$ cat config.mk
export PLATFORM = asap7
export DESIGN_NAME = crc_apb_feeder
export DESIGN_NICKNAME = d
export VERILOG_FILES = /design/src/rtl/crc_feeder_pkg.sv /design/src/rtl/crc_apb_master.sv /design/src/rtl/crc_apb_feeder.sv
export SDC_FILE = /design/constraint.sdc
export NUM_CORES = 1
export LEC_CHECK = 0
export BUFFER_PORTS_ARGS = -buffer_cell BUFx4_ASAP7_75t_R
export CAP_MARGIN = 0
export CORE_MARGIN = 1.2
export CORE_UTILIZATION = 58
export CORNER = BC
export CTS_CLUSTER_SIZE = 14
export DETAILED_ROUTE_END_ITERATION = 12
export GPL_TIMING_DRIVEN = 1
export PLACE_DENSITY = 0.82
export SYNTH_ARGS = -nofsm -noshare
export SYNTH_HDL_FRONTEND = slang
export SYNTH_SLANG_ARGS = --single-unit
$ cat constraint.sdc
# times in ps, capacitances in fF
create_clock -name pclk -period 385 [get_ports pclk]
set_clock_uncertainty 5 [all_clocks]
set_input_delay 38.5 -clock pclk [delete_from_list [all_inputs] [get_ports pclk]]
set_output_delay 38.5 -clock pclk [all_outputs]
set_load 3 [all_outputs]
$ cat src/rtl/crc_feeder_pkg.sv
// Shared definitions for the CRC APB feeder: FSM states, CRC register map,
// CTRL field encodings and the result masking helper.
package crc_feeder_pkg;

  typedef enum logic [2:0] {
    IDLE,
    WR_CTRL,
    WR_INIT,
    WR_XORV,
    WR_DATA,
    RD_STAT,
    RD_DATA,
    RESP
  } feeder_state_t;

  localparam logic [31:0] OFF_CTRL = 32'h0000_0000;
  localparam logic [31:0] OFF_INIT = 32'h0000_0004;
  localparam logic [31:0] OFF_XORV = 32'h0000_0008;
  localparam logic [31:0] OFF_DATA = 32'h0000_000C;
  localparam logic [31:0] OFF_STAT = 32'h0000_0010;

  localparam logic [1:0] MODE_CRC8       = 2'd0;
  localparam logic [1:0] MODE_CRC16_1021 = 2'd1;
  localparam logic [1:0] MODE_CRC16_8005 = 2'd2;
  localparam logic [1:0] MODE_CRC32      = 2'd3;

  localparam logic [1:0] SIZE_8  = 2'd0;
  localparam logic [1:0] SIZE_16 = 2'd1;
  localparam logic [1:0] SIZE_24 = 2'd2;
  localparam logic [1:0] SIZE_32 = 2'd3;

  // The CRC leaves stale input bits above the active CRC width, so only the
  // bits belonging to the selected polynomial are kept.
  function automatic logic [31:0] mask_result(input logic [1:0] mode,
                                              input logic [31:0] data);
    logic [31:0] masked;
    case (mode)
      MODE_CRC8:       masked = {24'h0, data[7:0]};
      MODE_CRC16_1021,
      MODE_CRC16_8005: masked = {16'h0, data[15:0]};
      default:         masked = data;
    endcase
    return masked;
  endfunction

endpackage

$ cat src/rtl/crc_apb_master.sv
// Single-transfer APB4 engine. While idle, a request is presented directly on
// the bus as the SETUP phase, so a request raised in the cycle after a
// completing ACCESS starts with no idle gap. The ACCESS phase uses registered
// copies of the request so the bus stays stable during pready waits.
module crc_apb_master (
  input  logic        pclk,
  input  logic        presetn,
  input  logic        req,
  input  logic        we,
  input  logic [31:0] addr,
  input  logic [31:0] wdata,
  output logic        done,
  output logic [31:0] rdata,
  output logic        err,
  output logic [31:0] paddr,
  output logic        psel,
  output logic        penable,
  output logic        pwrite,
  output logic [31:0] pwdata,
  output logic [3:0]  pstrb,
  input  logic [31:0] prdata,
  input  logic        pready,
  input  logic        pslverr
);

  logic        access_q;
  logic        we_q;
  logic [31:0] addr_q;
  logic [31:0] wdata_q;

  // Enter ACCESS after a presented SETUP, leave it when the slave is ready.
  always_ff @(posedge pclk or negedge presetn) begin
    if (!presetn) begin
      access_q <= 1'b0;
      we_q     <= 1'b0;
      addr_q   <= '0;
      wdata_q  <= '0;
    end else if (!access_q) begin
      if (req) begin
        access_q <= 1'b1;
        we_q     <= we;
        addr_q   <= addr;
        wdata_q  <= wdata;
      end
    end else if (pready) begin
      access_q <= 1'b0;
    end
  end

  assign psel    = access_q | req;
  assign penable = access_q;
  assign paddr   = access_q ? addr_q  : (req ? addr  : 32'h0);
  assign pwrite  = access_q ? we_q    : (req ? we    : 1'b0);
  assign pwdata  = access_q ? wdata_q : (req ? wdata : 32'h0);
  assign pstrb   = 4'hF;

  assign done  = access_q & pready;
  assign err   = access_q & pready & pslverr;
  assign rdata = prdata;

endmodule

$ cat src/rtl/crc_apb_feeder.sv
// APB4 master feeding the CRC peripheral from a valid/ready job stream.
// Per job it writes CTRL/INIT/XORV (each skipped when equal to the cached
// value), writes DATA, polls STAT until done, reads DATA and returns the
// mode-masked result on the response port.
// Optional build macro CRC_FEEDER_TIMEOUT_EN bounds STAT polling to POLL_MAX
// reads and reports a timeout as an error response.
module crc_apb_feeder
  import crc_feeder_pkg::*;
#(
  parameter logic [31:0] BASE_ADDR = 32'h0000_0000,
  parameter int unsigned POLL_MAX  = 16
) (
  input  logic        pclk,
  input  logic        presetn,
  input  logic        job_valid_i,
  output logic        job_ready_o,
  input  logic [6:0]  job_ctrl_i,
  input  logic [31:0] job_init_i,
  input  logic [31:0] job_xorv_i,
  input  logic [31:0] job_data_i,
  output logic        res_valid_o,
  input  logic        res_ready_i,
  output logic [31:0] res_data_o,
  output logic        res_err_o,
  output logic [31:0] paddr_o,
  output logic        psel_o,
  output logic        penable_o,
  output logic        pwrite_o,
  output logic [31:0] pwdata_o,
  output logic [3:0]  pstrb_o,
  input  logic [31:0] prdata_i,
  input  logic        pready_i,
  input  logic        pslverr_i
);

  feeder_state_t state_q, state_d, eff_state;

  logic [6:0]  job_ctrl_q;
  logic [31:0] job_init_q;
  logic [31:0] job_xorv_q;
  logic [31:0] job_data_q;
  logic [6:0]  wr_ctrl;

  logic        ctrl_ok_q, init_ok_q, xorv_ok_q;
  logic [6:0]  cache_ctrl_q;
  logic [31:0] cache_init_q;
  logic [31:0] cache_xorv_q;

  logic [31:0] res_data_q;
  logic        res_err_q;

  logic        mst_req, mst_we, mst_done, mst_err;
  logic [31:0] mst_off, mst_wdata, mst_rdata;
  logic        poll_timeout;

  // The enable bit is always written as 1, and the cache holds the value
  // actually written, so the comparison uses the forced value too.
  assign wr_ctrl = job_ctrl_q | 7'h01;

  // Skip configuration writes whose cached value already matches the job,
  // so a skipped register costs no cycles.
  always_comb begin
    eff_state = state_q;
    if (eff_state == WR_CTRL && ctrl_ok_q && cache_ctrl_q == wr_ctrl)
      eff_state = WR_INIT;
    if (eff_state == WR_INIT && init_ok_q && cache_init_q == job_init_q)
      eff_state = WR_XORV;
    if (eff_state == WR_XORV && xorv_ok_q && cache_xorv_q == job_xorv_q)
      eff_state = WR_DATA;
  end

  // Translate the effective state into the APB transfer it performs.
  always_comb begin
    mst_req   = 1'b0;
    mst_we    = 1'b0;
    mst_off   = OFF_CTRL;
    mst_wdata = 32'h0;
    case (eff_state)
      WR_CTRL: begin
        mst_req   = 1'b1;
        mst_we    = 1'b1;
        mst_off   = OFF_CTRL;
        mst_wdata = {25'h0, wr_ctrl};
      end
      WR_INIT: begin
        mst_req   = 1'b1;
        mst_we    = 1'b1;
        mst_off   = OFF_INIT;
        mst_wdata = job_init_q;
      end
      WR_XORV: begin
        mst_req   = 1'b1;
        mst_we    = 1'b1;
        mst_off   = OFF_XORV;
        mst_wdata = job_xorv_q;
      end
      WR_DATA: begin
        mst_req   = 1'b1;
        mst_we    = 1'b1;
        mst_off   = OFF_DATA;
        mst_wdata = job_data_q;
      end
      RD_STAT: begin
        mst_req = 1'b1;
        mst_off = OFF_STAT;
      end
      RD_DATA: begin
        mst_req = 1'b1;
        mst_off = OFF_DATA;
      end
      default: ;
    endcase
  end

  crc_apb_master u_master (
    .pclk    (pclk),
    .presetn (presetn),
    .req     (mst_req),
    .we      (mst_we),
    .addr    (BASE_ADDR + mst_off),
    .wdata   (mst_wdata),
    .done    (mst_done),
    .rdata   (mst_rdata),
    .err     (mst_err),
    .paddr   (paddr_o),
    .psel    (psel_o),
    .penable (penable_o),
    .pwrite  (pwrite_o),
    .pwdata  (pwdata_o),
    .pstrb   (pstrb_o),
    .prdata  (prdata_i),
    .pready  (pready_i),
    .pslverr (pslverr_i)
  );

`ifdef CRC_FEEDER_TIMEOUT_EN
  localparam int POLL_W = $clog2(POLL_MAX + 1);
  localparam logic [POLL_W-1:0] POLL_LAST = POLL_W'(POLL_MAX - 1);

  logic [POLL_W-1:0] poll_cnt_q;

  assign poll_timeout = (eff_state == RD_STAT) && mst_done && !mst_err &&
                        !mst_rdata[0] && (poll_cnt_q == POLL_LAST);

  // Count STAT reads that came back not-done since the DATA write.
  always_ff @(posedge pclk or negedge presetn) begin
    if (!presetn)
      poll_cnt_q <= '0;
    else if (eff_state == WR_DATA && mst_done)
      poll_cnt_q <= '0;
    else if (eff_state == RD_STAT && mst_done && !mst_err && !mst_rdata[0])
      poll_cnt_q <= poll_cnt_q + 1'b1;
  end
`else
  assign poll_timeout = 1'b0;
`endif

  // Next-state sequencing; any failed transfer aborts straight to RESP.
  always_comb begin
    state_d = eff_state;
    case (eff_state)
      IDLE:    if (job_valid_i) state_d = WR_CTRL;
      WR_CTRL: if (mst_done) state_d = mst_err ? RESP : WR_INIT;
      WR_INIT: if (mst_done) state_d = mst_err ? RESP : WR_XORV;
      WR_XORV: if (mst_done) state_d = mst_err ? RESP : WR_DATA;
      WR_DATA: if (mst_done) state_d = mst_err ? RESP : RD_STAT;
      RD_STAT: begin
        if (mst_done) begin
          if (mst_err || poll_timeout) state_d = RESP;
          else if (mst_rdata[0])       state_d = RD_DATA;
          else                         state_d = RD_STAT;
        end
      end
      RD_DATA: if (mst_done) state_d = RESP;
      RESP:    if (res_ready_i) state_d = IDLE;
      default: state_d = IDLE;
    endcase
  end

  // FSM state register.
  always_ff @(posedge pclk or negedge presetn) begin
    if (!presetn) state_q <= IDLE;
    else          state_q <= state_d;
  end

  // Capture the job on acceptance; it is held for the whole sequence.
  always_ff @(posedge pclk or negedge presetn) begin
    if (!presetn) begin
      job_ctrl_q <= '0;
      job_init_q <= '0;
      job_xorv_q <= '0;
      job_data_q <= '0;
    end else if (state_q == IDLE && job_valid_i) begin
      job_ctrl_q <= job_ctrl_i;
      job_init_q <= job_init_i;
      job_xorv_q <= job_xorv_i;
      job_data_q <= job_data_i;
    end
  end

  // Track written config values and build the response on completion.
  always_ff @(posedge pclk or negedge presetn) begin
    if (!presetn) begin
      ctrl_ok_q    <= 1'b0;
      init_ok_q    <= 1'b0;
      xorv_ok_q    <= 1'b0;
      cache_ctrl_q <= '0;
      cache_init_q <= '0;
      cache_xorv_q <= '0;
      res_data_q   <= '0;
      res_err_q    <= 1'b0;
    end else if (mst_done) begin
      if (mst_err || poll_timeout) begin
        ctrl_ok_q  <= 1'b0;
        init_ok_q  <= 1'b0;
        xorv_ok_q  <= 1'b0;
        res_data_q <= '0;
        res_err_q  <= 1'b1;
      end else begin
        case (eff_state)
          WR_CTRL: begin
            cache_ctrl_q <= wr_ctrl;
            ctrl_ok_q    <= 1'b1;
          end
          WR_INIT: begin
            cache_init_q <= job_init_q;
            init_ok_q    <= 1'b1;
          end
          WR_XORV: begin
            cache_xorv_q <= job_xorv_q;
            xorv_ok_q    <= 1'b1;
          end
          RD_DATA: begin
            res_data_q <= mask_result(job_ctrl_q[4:3], mst_rdata);
            res_err_q  <= 1'b0;
          end
          default: ;
        endcase
      end
    end
  end

  assign job_ready_o = (state_q == IDLE);
  assign res_valid_o = (state_q == RESP);
  assign res_data_o  = res_data_q;
  assign res_err_o   = res_err_q;

endmodule

==> metrics, run 1 <==
status=finished, violations left; failing checks=negative setup slack; WL M3=around 2.9 mm; f_max=roughly 2.4 GHz; share of layout cells above drive strength 1=0.464; Critical Path Source Type=register; Crit path buffers/inverters=2; CP delay by family, top=simple AND/OR/NAND/NOR gates; most frequent cells in the layout=353 x BUFx2, 253 x TIEHIx1, 249 x DFFASRHQNx1, 180 x BUFx4, 117 x AO21x1; worst reg2reg path endpoint=res_data_o[14]; FF-to-FF path depth=10; CTS buffer count=29; Rows=66; Crit Path Class=register to output port; die area=roughly 430 um2; post-synthesis instance area=~190 um2; Tcrit/Tclk final=1.06; Stages on worst setup path=10; RSZ-0062 raised after global routing=yes; DR vias=16500; Die Y=about 21 um; CTS max path bufs=3; Worst-path clk slew=~14 ps; I/O Buffers=212; total I/O pin count=~250; post-synthesis average cell area=around 0.15 um2; Crit-path slowest cell=DFFASRHQNx1; type of destination of the critical path=output port; Distinct cells, synth=44; first-pass GRT wire length=between 8 and 9 mm; CTS Root Cell=BUFx4; yosys warns=1; Leak Pwr=140 nW; Die X=about 21 um; Synth async-reset ratio=1.00; TNS Setup=-700 ps; Hold WC Path Type=primary input to register; final setup vio count=35; WP data arrival=around 370 ps; relative slew slack=0.369; antenna cell count=0; Routed Wire Length=around 5.6 mm; Hold Fails Final Rpt=0; FF+latch count, synth=~250; crit path max fanout=22; antenna-violating nets left=0; worst hold slack=between 1.5 and 2 ps; maximum VDD drop=8.44 mV; DRC errors left=0; reg-to-reg critical path startpoint=cache_ctrl_q[5]; GRT Residual Overflow=0; crit-path cells=XOR2x2, OR4x1, OR5x1, OR5x1, OR3x1, OA21x2, BUFx12f, OA222x2, AOI21x1, BUFx4f; reg-to-reg setup timing slack=~45 ps; most common cell after layout, fill and taps aside=BUFx2; Yosys top cell by area=DFFASRHQNx1; DR WL M4=approximately 840 um; CTS tree=built; Max Cap Viol=0; CP Data Required Time=around 340 ps; pin count of the biggest net entering global routing=60; number of global-route vias before repair=15000; Clock Latency Late Sink=78 ps; fin nets=around 2200; Slew Viols, Final=0; first-pass detailed-route iteration total=6; Most used DFF post-synth=DFFASRHQNx1; Sink Count=approximately 250; H-Tree Depth=1; Starting Density=0.596; DR vias/cell=around 7.3; Yosys top cell area share=0.490; CP dominant cell by count=OR5x1; worst setup margin=-25.0 ps; gpl congestion=0.609; total power per unit cell area=~25000 nW/um2; CP Launch Point=job_xorv_q[20]; core box area=323 um2; Worst path max stage delay=46 ps; Detailed Place HPWL=~3.4 mm; sequential-to-total area share from yosys stat=0.490; cells after synthesis=around 1300; Area contributors post-synth=DFFASRHQNx1 49%, AOI21x1 6.0%, AO21x1 5.3%; synthesis-to-layout area growth=37.4%; Setup crit end=pwdata_o[23]; Tmin final=410 ps; drt initial violations=375; total global-route track usage=0.153; WL M2=1.60 mm; drt wl/cell=approximately 2.5 um; slew at the pin closest to its max-slew limit=between 200 and 250 ps
-- stage by stage --
stage	instances	setup WS (ps)	instance area (um2)	utilization	total power, mW
global route	2249	-31.3	265	0.819	6.74
floorplan	1535	77.2	205	-	4.39
finish	2249	-25.0	265	0.819	6.59
detailed placement	1801	38.6	225	0.695	5.10
global placement	1801	39.4	225	0.695	5.06
CTS	2235	-23.0	263	0.814	6.45
-- sequential cells by signal, summed over array words and instances, names as in the netlist, 7 cells and up --
name and flops:
u_master.wdata_q 32, cache_xorv_q 32, job_xorv_q 32, cache_ctrl_q 7, job_data_q 32, cache_init_q 32
res_data_o 32, job_init_q 32
-- synth_stat cells, drive strengths merged (10+ instances only) --
cell,instances
OAI22,12
INV,93
OR4,12
AOI22,10
XNOR2,11
AO22,20
AOI21,99
BUF,116
XOR2,30
AO21,136
OA222,32
AND2,103
OR5,13
NOR2,86
OR2,12
OR3,10
AND3,65
OA21,45
NAND2,54
DFFASRHQN,249
-- how the worst min path moves through the flow --
stage	cells past startpoint	start	to
after detailed placement	1	cache_ctrl_q[0]	cache_ctrl_q[0]
after global routing	3	pready_i	u_master.penable
after CTS	3	job_valid_i	job_xorv_q[5]
final	3	pready_i	u_master.penable
after floorplan	0	presetn	cache_ctrl_q[0]
after global placement	1	cache_ctrl_q[0]	cache_ctrl_q[0]
-- report_power, final --
part | internal (mW) | switching [mW]
combinational | 1.87 | 1.66
sequential | 1.64 | 0.444
clock | 0.603 | 0.365
-- metal layers --
layer,vias up,track usage,share of wire
M3,1756,0.332,0.52
M2,8804,0.335,0.29
M4,225,0.0383,0.15
M6,0,0,0.00054
M1,5682,-,-
M5,4,0.0377,0.043
M7,-,0,0
-- worst register-to-register path: cells and delay by family (launching register included) --
| family | cells | stage delay [ps] |
|---|---|---|
| simple gates | 5 | 183 |
| buf+inv | 2 | 34 |
| flops | 1 | 47 |
| xor+xnor | 1 | 23 |
| compound gates | 2 | 33 |
-- layout make-up --
class / instances / area, um2
tie: 282 / 12.3
clock inverter: 1 / 0.0729
tap: 132 / 3.85
inverter: 93 / 4.10
timing repair buffer: 644 / 55.9
clock buffer: 53 / 8.92
sequential: 249 / 94.4
fill: 1276 / 58.6
multi-input combinational: 795 / 85.1
-- cells by family (layout without fill, tap and decap cells) --
| kind of cell | after synthesis | after routing | synth area share |
|---|---|---|---|
| simple gates | 365 | 365 | 0.173 |
| flops | 249 | 249 | 0.490 |
| xor+xnor | 41 | 41 | 0.0342 |
| compound gates | 389 | 389 | 0.233 |
| other cells | 2 | 282 | 0.000454 |
| buf+inv | 209 | 791 | 0.0691 |
-- repair_timing --
action,in CTS,in global routing
pin swaps,23,20
setup endpoints to repair,35,35
hold buffers,343,3
setup buffers,34,10
gates cloned,3,1
resized for setup,54,4
endpoints found under the hold margin,190,12
Power figures use the tool's default switching activity.
==> run 2: changes to the inputs <==
Settings changed: CORE_UTILIZATION 58 to 59, CTS_BUF_LIST from default to BUFx4_ASAP7_75t_R BUFx8_ASAP7_75t_R, PLACE_DENSITY 0.82 to 0.83.
==> metrics, run 2 (synthesis results as in run 1) <==
Seq. cell area=94.4 um2 (unchanged); TNS Setup=-887 ps (-187 ps); number of global-route vias before repair=15200 (+1.3%); type of destination of the critical path=output port; Tmin final=414 ps (+3.97 ps); total power per unit cell area=24500 nW/um2 (-1.4%); Detailed Place HPWL=3.51 mm (+2.3%); drt initial violations=421 (+12%); status=finished, violations left; CP Data Required Time=342 ps (about the same); reg-to-reg critical path startpoint=cache_xorv_q[20]; Die X=20.5 um (-0.75%); f_max=2.42 GHz (-0.96%); reg-to-reg setup timing slack=53 ps (+8 ps); Clock Latency Late Sink=75 ps (-3 ps); crit path max fanout=8 (-64%); WL M2=1.55 mm (-3.1%); FF-to-FF path depth=11 (+1); Crit path buffers/inverters=2 (unchanged); Hold WC Path Type=primary input to register; total I/O pin count=247 (unchanged); DR vias=16400 (-0.18%); Hold Fails Final Rpt=0 (unchanged); CTS Root Cell=BUFx4; GRT Residual Overflow=0 (unchanged); Hold Path Depth=3 (unchanged); synthesis-to-layout area growth=37.5% (about the same); H-Tree Depth=1 (unchanged); fin nets=2254 (+0.85%); Tot Pwr=6.50 mW (-1.3%); core box area=320 um2 (-0.89%); drt wl/cell=2.47 um (about the same); maximum VDD drop=8.00 mV (-5.1%); final setup vio count=35 (unchanged); DR WL M4=887 um (+5.2%); Worst path max stage delay=45 ps (about the same); Tcrit/Tclk final=1.08 (+0.0103); antenna cell count=0 (unchanged); crit-path cells=XOR2x2, OR4x1, OR5x1, OR5x1, OR3x1, OA21x2, BUFx6f, OA222x2, AOI21x1, BUFx4f; WP data arrival=370 ps (+4 ps); I/O Buffers=212 (unchanged); CP delay by family, top=simple AND/OR/NAND/NOR gates; most common cell after layout, fill and taps aside=BUFx2; Hold Startpoint=job_valid_i; Starting Density=0.601 (+0.00537); worst setup margin=-29.0 ps (-3.97 ps); CTS buffer count=28 (-3.4%); Leak Pwr=139 nW (-0.20%); CTS tree=built; slew at the pin closest to its max-slew limit=216 ps (+14.0 ps); DRC errors left=0 (unchanged); gpl congestion=0.593 (-2.6%); WL M3=2.95 mm (+2.7%); dpl cells=1814 (+0.72%); share of layout cells above drive strength 1=0.468 (+0.00358); Routed Wire Length=5.60 mm (+0.74%); Critical Path Source Type=register; antenna-violating nets left=0 (unchanged); Worst-path clk slew=13 ps (about the same); Final Cell Area=265 um2 (about the same); first-pass detailed-route iteration total=4 (-2); relative slew slack=0.326 (-0.0438); worst-case hold path end point=job_xorv_q[24]; die area=419 um2 (-1.5%); Max Cap Viol=0 (unchanged); Sink Count=249 (unchanged); Die Y=20.5 um (-0.75%); CP dominant cell by count=OR5x1; Slew Viols, Final=0 (unchanged); most frequent cells in the layout=344 x BUFx2, 253 x TIEHIx1, 249 x DFFASRHQNx1, 186 x BUFx4, 117 x AO21x1; Rows=66 (unchanged); Crit Path Class=register to output port; total global-route track usage=0.157 (+0.00474); CTS max path bufs=3 (unchanged); Fill cells=1221 (-4.3%); RSZ-0062 raised after global routing=yes; Crit-path slowest cell=DFFASRHQNx1; first-pass GRT wire length=8.31 mm (-0.41%); dpl cell area=226 um2 (+0.56%); worst hold slack=2.30 ps (+0.509 ps); Layout Cells excl Fill=2267 (+0.80%); area occupied by multi-input gates=85.0 um2 (-0.14%); pin count of the biggest net entering global routing=73 (+22%); worst reg2reg path endpoint=state_q[2]; DR vias/cell=7.25 (-0.97%); failing checks=negative setup slack
[run 2: routing by layer]
| layer | global-route usage | vias up |
|---|---|---|
| M1 | - | 5719 |
| M2 | 0.334 | 8805 |
| M3 | 0.351 | 1723 |
| M4 | 0.0447 | 192 |
| M5 | 0.0352 | 2 |
| M6 | 0 | 0 |
| M7 | 0 | - |
[run 2: repair_timing]
| action | CTS | global route |
|---|---|---|
| hold buffers | 339 | 5 |
| endpoints found under the setup margin | 35 | 35 |
| gates cloned | 2 | 0 |
| setup buffers | 40 | 15 |
| pin swaps | 24 | 15 |
| hold endpoints to repair | 226 | 5 |
| resized for setup | 44 | 4 |
[run 2: worst max-delay path by stage]
stage / slack, ps / depth (start not counted) / start / endpoint
6_report: -29 / 10 / cache_xorv_q[20] / pwdata_o[11]
5_1_grt: -34 / 10 / job_ctrl_q[4] / pwdata_o[15]
4_1_cts: -25 / 10 / cache_xorv_q[20] / pwdata_o[11]
3_5_place_dp: 31 / 10 / job_init_q[20] / pwdata_o[11]
3_3_place_gp: 35 / 10 / job_init_q[20] / pwdata_o[11]
2_1_floorplan: 77 / 11 / job_ctrl_q[4] / pwdata_o[28]
[run 2: worst register-to-register path: stages, from the launching register on]
cell and delay (ps):
DFFASRHQNx1 45, XOR2x2 25, OR4x1 27, OR5x1 27, OR5x1 32, OR3x1 23, OA21x2 34, BUFx6f 24
BUFx3 18, BUFx3 18, OA211x2 26, OAI21x1 10
[run 2: cell type report]
class | count | share of cell area
sequential | 249 | 0.356
clock buffer | 44 | 0.0274
multi-input combinational | 795 | 0.321
tap | 132 | 0.0145
clock inverter | 8 | 0.00176
inverter | 93 | 0.0155
timing repair buffer | 664 | 0.217
tie | 282 | 0.0466
[run 2: power breakdown]
part | internal (mW) | switching (mW)
clock | 0.487 | 0.360
combinational | 1.90 | 1.67
sequential | 1.64 | 0.440
total | 4.03 | 2.47
[run 2: per-stage QoR]
step            util  worst slack [ps]
6_report       0.827             -29.0
4_1_cts        0.821             -24.7
3_3_place_gp   0.706              34.9
3_5_place_dp   0.706              31.4
5_1_grt        0.827             -34.1
2_1_floorplan      -              77.2
